--- config.mk ---
export PLATFORM = ihp-sg13g2
export DESIGN_NAME = sar_search_n
export DESIGN_NICKNAME = d
export VERILOG_FILES = /design/src/rtl/sar_search_n.sv
export SDC_FILE = /design/constraint.sdc
export NUM_CORES = 1
export LEC_CHECK = 0
export BUFFER_PORTS_ARGS = -buffer_cell sg13g2_buf_2
export CORE_MARGIN = 25
export CORE_UTILIZATION = 42
export DETAILED_ROUTE_END_ITERATION = 12
export MAX_ROUTING_LAYER = Metal4
export PLACE_DENSITY = 0.7
export SYNTH_ARGS = -nofsm -noshare
export SYNTH_HDL_FRONTEND = slang
export SYNTH_SLANG_ARGS = --single-unit
--- constraint.sdc ---
create_clock -name clk -period 2.4 [get_ports clk]
set_input_delay 0.6 -clock clk [delete_from_list [all_inputs] [get_ports clk]]
set_output_delay 0.6 -clock clk [all_outputs]
set_load 0.05 [all_outputs]
--- src/rtl/sar_search_n.sv ---
//------------------------------------------------------------------------------
// Module      : sar_search_n
// Description : Successive-approximation controller that drives a signed
//               less-than comparator and rebuilds its target one bit per step.
// Revision    : 1.0 - initial release
//------------------------------------------------------------------------------
`default_nettype none

module sar_search_n #(
  parameter int N       = 32,
  parameter int CMP_LAT = 0
) (
  input  logic         clk,
  input  logic         rst,
  input  logic         start,
  output logic         busy,
  output logic [N-1:0] trial,
  input  logic         lt,
  output logic [N-1:0] result,
  output logic         done
);

  localparam int               c_kw        = $clog2(N);
  localparam logic [N-1:0]     c_msb       = {1'b1, {(N-1){1'b0}}};
  localparam logic [c_kw-1:0]  c_k_top     = c_kw'(N - 1);
  localparam logic [c_kw-1:0]  c_k_one     = c_kw'(1);
  localparam logic [c_kw-1:0]  c_k_zero    = '0;
  localparam logic [2:0]       c_wait_last = 3'(CMP_LAT);

  typedef enum logic [1:0] {
    S_IDLE = 2'd0,
    S_TRY  = 2'd1,
    S_DONE = 2'd2
  } state_t;

  state_t          r_state;
  logic [N-1:0]    r_code;
  logic [c_kw-1:0] r_k;
  logic [2:0]      r_wait;

  logic [c_kw-1:0] w_k_dec;
  logic [N-1:0]    w_code_dec;
  logic [N-1:0]    w_code_next;

  // Offset-binary code: flipping the MSB maps unsigned order onto signed order.
  assign trial   = {~r_code[N-1], r_code[N-2:0]};
  assign w_k_dec = r_k - c_k_one;

  always_comb begin
    w_code_dec = r_code;
    if (lt) begin
      w_code_dec[r_k] = 1'b0;
    end
    w_code_next          = w_code_dec;
    w_code_next[w_k_dec] = 1'b1;
  end

  always_ff @(posedge clk) begin
    if (rst) begin
      r_state <= S_IDLE;
      r_code  <= c_msb;
      r_k     <= c_k_top;
      r_wait  <= 3'd0;
      busy    <= 1'b0;
      done    <= 1'b0;
      result  <= '0;
    end else begin
      done <= 1'b0;
      case (r_state)
        S_IDLE: begin
          if (start) begin
            r_code  <= c_msb;
            r_k     <= c_k_top;
            r_wait  <= 3'd0;
            busy    <= 1'b1;
            r_state <= S_TRY;
          end
        end
        S_TRY: begin
          // lt only refers to the current trial once the comparator pipeline has filled.
          if (r_wait == c_wait_last) begin
            r_wait <= 3'd0;
            if (r_k == c_k_zero) begin
              r_code  <= w_code_dec;
              result  <= {~w_code_dec[N-1], w_code_dec[N-2:0]};
              done    <= 1'b1;
              busy    <= 1'b0;
              r_state <= S_DONE;
            end else begin
              r_code <= w_code_next;
              r_k    <= w_k_dec;
            end
          end else begin
            r_wait <= r_wait + 3'd1;
          end
        end
        S_DONE: begin
          r_state <= S_IDLE;
        end
        default: begin
          r_state <= S_IDLE;
        end
      endcase
    end
  end

endmodule

`default_nettype wire
Yosys cells after proc, flatten, opt, wreduce, memory -nomap -nowiden
Index checks and enable logic that the tools add are counted.
- bits in registers: 76
- input port bits: 4
- output and inout port bits: 66
- logic and storage cells: 63
- add/sub/neg operators: 2
- order comparisons: 4
- equality and inequality tests: 5
- muxes and demuxes: 25
- bitwise gates (word level): 7
- reduce and logical (&&, ||, !) cells: 13
- operators with widths (cell ; number):
    $mux 32 ; 4
    $pmux 32 s2 ; 1
    $and 32x32->32 ; 1
    $not 32->32 ; 1
    $or 32x32->32 ; 1
    $mux 5 ; 3
    $lt 5x6->1 const B ; 2
    $demux 1 s5 ; 2
    $ge 5x1->1 const B ; 2
    $pmux 5 s2 ; 1
    $reduce_and 3->1 ; 3
    $ne 2x2->1 const B ; 4
    $reduce_and 4->1 ; 2
    $mux 1 ; 6
    $mux 2 ; 3
    $mux 3 ; 2
    $pmux 3 s2 ; 1
    $logic_not 5->1 ; 1
    $sub 5x1->5 const B ; 1
    $not 1->1 ; 4
    $pmux 2 s2 ; 1
    $add 3x1->3 const B ; 1
    $logic_not 3->1 ; 1
    $reduce_or 3->1 ; 1
    other kinds (6) ; 7

Longest topological paths before layout
Gate-level depths: netlist (run 1).
- word-level depth: 11
- mapped depth: 7
- mapped depth without buffers: 4

Worst setup path after synthesis (run 1)
Ideal clock, no wire load.
- kind: in2reg
- start: input port rst
- end: register r_code[1]
- data arrival time: 1341 ps
- path slack: 931 ps
- stages on the path: 7
- path buffers: 3
- path through: buf_2 > nand2b_1 > nor3_1 > buf_2 > buf_2 > a21oi_1 > o21ai_1
- RTL lines (item ; RTL line ; text):
    from (decl) ; 14 ; input logic rst,
    to (signal assigned) ; 61 ; r_code <= c_msb;
    to (signal assigned) ; 72 ; r_code <= c_msb;
    to (signal assigned) ; 84 ; r_code <= w_code_dec;
    to (decl) ; 37 ; logic [N-1:0] r_code;

Final worst setup path (run 1)
- start: register r_k[4]
- end: register result[30]
- cells in the longest elaborated chain, start to end: 7
- ends and longest elaborated chain (item ; RTL line ; text):
    from (decl) ; 38 ; logic [c_kw-1:0] r_k;
    from (signal assigned) ; 62 ; r_k <= c_k_top;
    from (signal assigned) ; 73 ; r_k <= c_k_top;
    from (signal assigned) ; 91 ; r_k <= w_k_dec;
    $lt 5x6->1 (implied by the code) or $ge 5x1->1 (tied branches) ; 52 ; w_code_dec[r_k] = 1'b0;
    $logic_and 1x1->1 (implied by the code) ; 52 ;
    $mux 1 (implied by the code) ; 52 ;
    $demux 1 s5 ; 52 ;
    $not 32->32 (no source line) ; n/a ;
    $and 32x32->32 (no source line) ; n/a ;
    $mux 32 ; 51 ; if (lt) begin
    to (signal assigned) ; 85 ; result <= {~w_code_dec[N-1], w_code_dec[N-2:0]};
    to (decl) ; 19 ; output logic [N-1:0] result,
Several ways; a longest one is shown, not always the timed one.
A chain may end at the register's enable or synchronous reset.

==> results by group, run 1 <==
Status
  – Outcome: complete, but fails checks
  – Failing checks: max-fanout violations

Pwr
  – Peak supply drop: 0.0162 V
  – P_leak: 549 nW
  – Pwr Density: 311 mW/mm²

Floorplan
  – Starting Density: 43.3%
  – Core ar.: 0.0169 mm²
  – # Taps: 0
  – I/O pins: 70
  – Die H: 182 µm
  – Die area: 0.0331 mm²
  – # rows: 34
  – Die span in x: 182 µm

Route
  – WL/cell: 24.4 µm
  – DRT Wirelength: 15200 µm
  – DR vias: 3532
  – DRT Pass-1 Iters: 4
  – DRC viols: 0
  – DRT antenna net count: 0
  – Starting DRT DRC Count: 129
  – Vias/cell: 5.65

Clock network
  – Setup bufs post-CTS: 0
  – TritonCTS Sinks: 76
  – Hold buffer count at CTS: 0
  – CTS Buffer Depth: 2
  – CTS clk-pin slew, worst paths: 0.03 ns
  – Root buffer cell: buf_4
  – H-tree depth: 4
  – Clk Latency, worst-skew pair: 0.33 ns
  – TritonCTS clock tree: built
  – Post-CTS Resized: 0
  – TritonCTS Buffers: 17

Placed design
  – DP Wirelength: 12100 µm
  – Number of port buffers: 69
  – GPL Wtd Cong: 0.630

Critical path
  – Worst R2R End: result[30]$_SDFFE_PP0P_
  – CP startpoint kind: register
  – WP depth: 7
  – R2r startpoint: r_k[4]$_SDFFE_PP1P_
  – Worst R2R Setup Slack: 0.72 ns
  – Crit path max-delay family: simple AND/OR/NAND/NOR gates
  – Worst path required time: 2.60 ns
  – Max Fanout on Critical Path: 8
  – Arr. time, crit path: 1.88 ns
  – Max incr delay on CP: 0.46 ns
  – Worst path bufs/invs: 3
  – Worst path most repeated cell: buf_1
  – Crit-path slowest cell: nand4_1
  – Worst r2r path cells: 7
  – Critical Path Start: r_k[4]$_SDFFE_PP1P_
  – Critical-path cell list: buf_1 -> nor3_2 -> nand4_1 -> buf_1 -> buf_1 -> nand2_1 -> a21oi_1
  – Setup crit end: result[30]$_SDFFE_PP0P_
  – WS Path Type: register to register
  – Crit path capture type: register

Layout
  – Fill cell count: 1013
  – Post-layout util: 51.1%
  – Reg area: 0.00372 mm²
  – Number of diodes: 0
  – Layout cell share with drive strength beyond 1: 15.0%
  – Multi-input gate area: 0.00281 mm²
  – Final Net Count: 627
  – Area grow syn2layout: 17.9%

STA
  – FMAX: 595 MHz
  – Slew @ Worst Pin: 0.541 ns
  – Pins over their fanout limit: 1
  – Fin. Hold Viols: 0
  – Final setup viols: 0
  – Fin Clk Skew: 0.00437 ns
  – Min Tclk post-route: 1.68 ns
  – Slew HR: 78.4%
  – Final max-slew violation count: 0
  – Crit share post-route: 70.0%
  – Setup tns final: 0 ns
  – Worst hold slack: 0.292 ns
  – RSZ-0062 raised after global routing: no

Yosys
  – Top_reg_cell synth: dfrbpq_1
  – Distinct cell type count after synthesis: 29
  – Most frequent cells after synthesis: 76 x dfrbpq_1, 68 x a21oi_1, 61 x nand2_1, 54 x buf_1, 48 x nand3_1
  – Syn Area/Cell: 15.1 µm²
  – Register area share after synthesis: 50.8%
  – Synthesis-stage register bit count: 76
  – Top cell type's share of synthesized area: 50.8%
  – Ys Warns: 1
  – Leading area contributor after synthesis: dfrbpq_1
  – Mapped Area: 0.00732 mm²
  – Most frequent cell after synthesis: dfrbpq_1
  – Synth Instances: 485
  – Area contributors post-synth: dfrbpq_1 51%, a21oi_1 8.4%, nand2_1 6.0%

Global routing
  – Maximum number of pins on one net before global-route repair: 17
  – Gr usage total: 8.68%
  – First-pass GRT wire length: 23800 µm
  – Initial antenna violation count: 0
  – Vias in the first global route: 3661
  – Remaining Overflow, GRT: 0

Job
  – Max Cap Viol: 0

Hold path
  – Worst hold path type: register to register
-- cell type report --
cell class	count	share of cell area, %
multi-input cells	304	32.5
clock inverters	4	0.252
clock buffers	17	4.54
tie cells	76	6.39
flip-flops and latches	76	43.1
inverters	38	2.40
repair buffers	110	10.8
-- logic make-up (layout without fill, tap and decap cells) --
kind of cell / count (synthesis) / after routing / synth area share [%]
other cells: 1 / 76 / 0.0991
simple gates: 191 / 191 / 24.0
xor+xnor: 1 / 1 / 0.198
flops: 76 / 76 / 50.8
buf+inv: 104 / 169 / 10.7
mux: 1 / 1 / 0.248
compound gates: 111 / 111 / 13.9
-- registers in the layout (all words and copies together) (netlist names) --
register,count
r_wait,3
done,1
result,32
r_state,2
busy,1
r_code,32
r_k,5
-- power by group --
part	internal (mW)	switching, mW	total [mW]
combinational	0.0352	0.0892	0.124
clock	0.506	0.331	0.837
sequential	1.71	0.00656	1.72
-- metal layers --
metal | routed length (µm) | share of wire [%] | vias to the layer above | track usage (%)
Metal1 | - | - | 1861 | -
Metal2 | 7960 | 52 | 1569 | 15.5
Metal3 | 6740 | 44 | 102 | 10.0
Metal4 | 545 | 3.6 | 0 | 0.107
Metal5 | 0 | 0 | - | -
-- cell usage in the layout, fill, tap and decap left out, types with 3 or more instances in the layout --
| cell type | count |
|---|---|
| a21oi_1 | 68 |
| a22oi_1 | 3 |
| and2_1 | 6 |
| and3_1 | 3 |
| buf_1 | 38 |
| buf_2 | 72 |
| buf_8 | 16 |
| dfrbpq_1 | 76 |
| inv_1 | 42 |
| nand2_1 | 61 |
| nand2b_1 | 10 |
| nand3_1 | 48 |
| nand3b_1 | 10 |
| nand4_1 | 6 |
| nor2_1 | 11 |
| nor2b_1 | 4 |
| nor3_1 | 4 |
| nor4_2 | 4 |
| o21ai_1 | 39 |
| or2_1 | 13 |
| or3_1 | 3 |
| or4_1 | 5 |
| tiehi | 76 |
-- stage by stage --
| stage | power, mW | instance area, µm² | instances | setup slack, ns |
|---|---|---|---|---|
| CTS | 2.70 | 8630 | 625 | 0.710 |
| finish | 2.68 | 8630 | 625 | 0.719 |
| floorplan | 1.83 | 7870 | 560 | 0.931 |
| detailed placement | 1.86 | 8220 | 604 | 0.573 |
| global placement | 1.86 | 8220 | 604 | 0.629 |
| global route | 2.77 | 8630 | 625 | 0.545 |
-- worst min-delay path by stage --
stage | slack (ns) | from | end | cells past startpoint
CTS | 0.30 | result[1]$_SDFFE_PP0P_ | result[1]$_SDFFE_PP0P_ | 2
global placement | 0.28 | result[1]$_SDFFE_PP0P_ | result[1]$_SDFFE_PP0P_ | 2
global route | 0.31 | result[16]$_SDFFE_PP0P_ | result[16]$_SDFFE_PP0P_ | 2
floorplan | 0.28 | r_code[4]$_SDFFE_PP0P_ | r_code[4]$_SDFFE_PP0P_ | 2
finish | 0.29 | result[10]$_SDFFE_PP0P_ | result[10]$_SDFFE_PP0P_ | 2
detailed placement | 0.29 | result[4]$_SDFFE_PP0P_ | result[4]$_SDFFE_PP0P_ | 2
-- worst min-delay path: stages, from the launching register on --
cell and delay [ns]:
dfrbpq_1 0.17, nand2_1 0.03, a21oi_1 0.05
Note: power is estimated with default switching activity, not from simulation.
==> run 2, diff against run 1 <==
--- a/config.mk
+++ b/config.mk
@@ -5,6 +5,7 @@
 export SDC_FILE = /design/constraint.sdc
 export NUM_CORES = 1
 export LEC_CHECK = 0
+export ABC_AREA = 1
 export BUFFER_PORTS_ARGS = -buffer_cell sg13g2_buf_2
 export CORE_MARGIN = 25
 export CORE_UTILIZATION = 42
==> constraint.sdc (replaced) <==
create_clock -name clk -period 1.7 [get_ports clk]
set_input_delay 0.425 -clock clk [delete_from_list [all_inputs] [get_ports clk]]
set_output_delay 0.425 -clock clk [all_outputs]
set_load 0.05 [all_outputs]
==> results by group, run 2 <==
Status
  – Outcome: complete, but fails checks
  – Failing checks: max-fanout violations

Hold path
  – Min-Delay Startpoint: rst
  – Hold Path End: busy$_SDFFE_PP0P_
  – Worst hold path type: input pin to register
  – Hold depth: 2 (unchanged)

Yosys
  – Area contributors post-synth: dfrbpq_1 51%, nand2_1 14%, a21oi_1 8.4%
  – Most frequent cell after synthesis: nand2_1
  – Top cell type's share of synthesized area: 50.7% (-0.19 points)
  – Synth Instances: 528 (+8.9%)
  – Mapped Area: 0.00735 mm² (+0.37%)
  – Synthesis-stage register bit count: 76 (unchanged)
  – Syn Area/Cell: 13.9 µm² (-7.8%)
  – Top_reg_cell synth: dfrbpq_1
  – Distinct cell type count after synthesis: 22 (-24%)
  – Leading area contributor after synthesis: dfrbpq_1
  – Register area share after synthesis: 50.7% (-0.19 points)
  – Ys Warns: 1 (unchanged)
  – Most frequent cells after synthesis: 138 x nand2_1, 76 x dfrbpq_1, 68 x a21oi_1, 51 x buf_1, 46 x nor2_1

Pwr
  – Int Pwr: 3.17 mW (+41%)
  – Flop pwr share: 63.8% (-0.3 points)
  – P_leak: 530 nW (-3.6%)
  – Sw Pwr: 0.623 mW (+46%)
  – Part of the power in combinational logic: 4.9% (+0.3 points)
  – Clock power frac: 31.3% (about the same)
  – Pwr Density: 432 mW/mm² (+39%)
  – Net Sw Frac: 16.4% (+0.51 points)
  – Peak supply drop: 0.00564 V (-65%)

Route
  – DRT Pass-1 Iters: 4 (unchanged)
  – Vias/cell: 5.29 (-6.4%)
  – DRC viols: 0 (unchanged)
  – Starting DRT DRC Count: 164 (+27%)
  – WL/cell: 22.5 µm (-7.9%)
  – Top Metal Used: Metal4
  – DRT Wirelength: 15200 µm (-0.39%)
  – Metal3 routed WL: 6990 µm (+3.7%)
  – Metal4 routed WL: 215 µm (-61%)
  – Metal2 wire length: 7980 µm (+0.25%)
  – DR vias: 3577 (+1.3%)
  – DRT antenna net count: 0 (unchanged)

STA
  – Final max-slew violation count: 0 (unchanged)
  – RSZ-0062 raised after global routing: no
  – Crit share post-route: 82.3% (+12 points)
  – Final setup viols: 0 (unchanged)
  – Min Tclk post-route: 1.40 ns (-0.282 ns)
  – FMAX: 715 MHz (+20%)
  – Setup tns final: 0 ns (unchanged)
  – Fin Clk Skew: 0.00413 ns (-0.000243 ns)
  – Pins over their fanout limit: 1 (unchanged)
  – Slew HR: 83.5% (+5.1 points)
  – Final worst slack: 0.301 ns (-0.418 ns)
  – Slew @ Worst Pin: 0.413 ns (-0.127 ns)
  – Fin. Hold Viols: 0 (unchanged)

Layout
  – Number of diodes: 0 (unchanged)
  – Layout cell share with drive strength beyond 1: 14.8% (-0.25 points)
  – Fill cell count: 1058 (+4.4%)
  – Top flop regs: r_code (32), result (32), r_k (5)
  – Final Net Count: 678 (+8.1%)
  – Most frequent cells in the layout: 138 x nand2_1, 76 x dfrbpq_1, 76 x tiehi, 76 x buf_2, 68 x a21oi_1
  – Leading cell type in the layout, fill and taps excluded: nand2_1
  – Design Area, Final: 0.00879 mm² (+1.7%)
  – Area grow syn2layout: 19.5%

Floorplan
  – Die span in x: 182 µm (+0.13%)
  – Core ar.: 0.0169 mm² (unchanged)
  – # rows: 34 (unchanged)
  – # Taps: 0 (unchanged)
  – I/O pins: 70 (unchanged)
  – Starting Density: 43.5% (+0.16 points)
  – Die area: 0.0332 mm² (+0.27%)
  – Die H: 182 µm (+0.13%)

Clock network
  – TritonCTS clock tree: built
  – Setup bufs post-CTS: 0 (unchanged)
  – H-tree depth: 4 (unchanged)
  – CTS Buffer Depth: 2 (unchanged)
  – TritonCTS Sinks: 76 (unchanged)
  – Post-CTS Resized: 0 (unchanged)
  – Clk Latency, worst-skew pair: 0.33 ns (about the same)
  – Root buffer cell: buf_4
  – CTS clk-pin slew, worst paths: 0.03 ns (about the same)
  – TritonCTS Buffers: 17 (unchanged)
  – Hold buffer count at CTS: 0 (unchanged)

Critical path
  – Arr. time, crit path: 1.60 ns (-0.28 ns)
  – Worst path most repeated cell: inv_1
  – R2r startpoint: r_state[1]$_SDFFE_PP0P_
  – Crit-path slowest cell: nor2_2
  – Worst r2r path cells: 9 (+2)
  – Crit path capture type: register
  – CP startpoint kind: register
  – Max Fanout on Critical Path: 8 (unchanged)
  – Max incr delay on CP: 0.22 ns (-0.24 ns)
  – Worst R2R Setup Slack: 0.30 ns (-0.42 ns)
  – Critical-path cell list: inv_1 -> nand2_1 -> inv_1 -> nand3_1 -> nor2_2 -> buf_8 -> buf_2 -> o21ai_1 -> a21oi_1
  – Worst path required time: 1.90 ns (-0.70 ns)
  – WS Path Type: register to register
  – Worst R2R End: result[17]$_SDFFE_PP0P_

Placed design
  – DP Wirelength: 12100 µm (-0.24%)
  – GPL Wtd Cong: 0.627 (-0.43%)
  – Number of port buffers: 69 (unchanged)
  – Pre-CTS WS: 0.243 ns (-0.330 ns)
  – Placed instance area: 0.00837 mm² (+1.8%)

Global routing
  – First-pass GRT wire length: 24300 µm (+2.0%)
  – Maximum number of pins on one net before global-route repair: 17 (unchanged)
  – Vias in the first global route: 3821 (+4.4%)
  – Initial antenna violation count: 0 (unchanged)
  – Remaining Overflow, GRT: 0 (unchanged)
  – Gr usage total: 8.84% (+0.16 points)

Job
  – Max Cap Viol: 0 (unchanged)
run 2: per-stage QoR:
step	hold slack [ns]	utilization (%)	instances	total power [mW]
2_1_floorplan	0.276	-	603	2.57
3_3_place_gp	0.287	49.5	655	2.63
3_5_place_dp	0.296	49.5	655	2.63
4_1_cts	0.231	52.0	676	3.82
5_1_grt	0.230	52.0	676	3.92
6_report	0.252	52.0	676	3.80
run 2: power groups by stage:
stage	Clock [mW]	Sequential, mW	Combinational [mW]
6_report	1.19	2.42	0.185
5_1_grt	1.29	2.42	0.210
4_1_cts	1.21	2.42	0.182
3_5_place_dp	0	2.45	0.181
3_3_place_gp	0	2.45	0.180
2_1_floorplan	0	2.45	0.119
run 2: area by class of cell:
class | count | area [µm²] | share of cell area [%]
flip-flops and latches | 76 | 3720 | 42.4
multi-input cells | 356 | 2920 | 33.3
repair buffers | 112 | 983 | 11.2
tie cells | 76 | 552 | 6.28
clock buffers | 17 | 392 | 4.46
inverters | 35 | 191 | 2.17
clock inverters | 4 | 21.8 | 0.248
run 2: worst max-delay path by stage:
stage / end / from / slack (ns) / depth (start not counted)
after floorplan: r_k[3]$_SDFFE_PP1P_ / start / 0.55 / 8
after global placement: r_code[27]$_SDFFE_PP0P_ / start / 0.28 / 8
after detailed placement: r_code[27]$_SDFFE_PP0P_ / start / 0.24 / 8
after CTS: result[17]$_SDFFE_PP0P_ / r_state[1]$_SDFFE_PP0P_ / 0.30 / 9
after global routing: result[23]$_SDFFE_PP0P_ / r_state[1]$_SDFFE_PP0P_ / 0.13 / 9
final: result[17]$_SDFFE_PP0P_ / r_state[1]$_SDFFE_PP0P_ / 0.30 / 9
run 2: critical path: cells and delay by family, from the launching register on:
family	cells	cell delay, ns
buffers and inverters	4	0.45
DFF	1	0.19
and+or+nand+nor	3	0.49
AOI/OAI and AO/OA	2	0.15
run 2: cell families (layout without fill, tap and decap cells):
kind of cell,count (synthesis),count (layout),share of synthesized area (%)
flip-flops,76,76,50.7
other,1,76,0.0987
AND/OR/NAND/NOR,253,253,27.0
buffers and inverters,95,168,9.48
AO/OA/AOI/OAI,103,103,12.8
run 2: metal layers:
metal   vias up  global-route usage (%)
Metal5        -                       -
Metal4        0                  0.0268
Metal3       52                    10.5
Metal2     1572                    15.5
Metal1     1953                       -
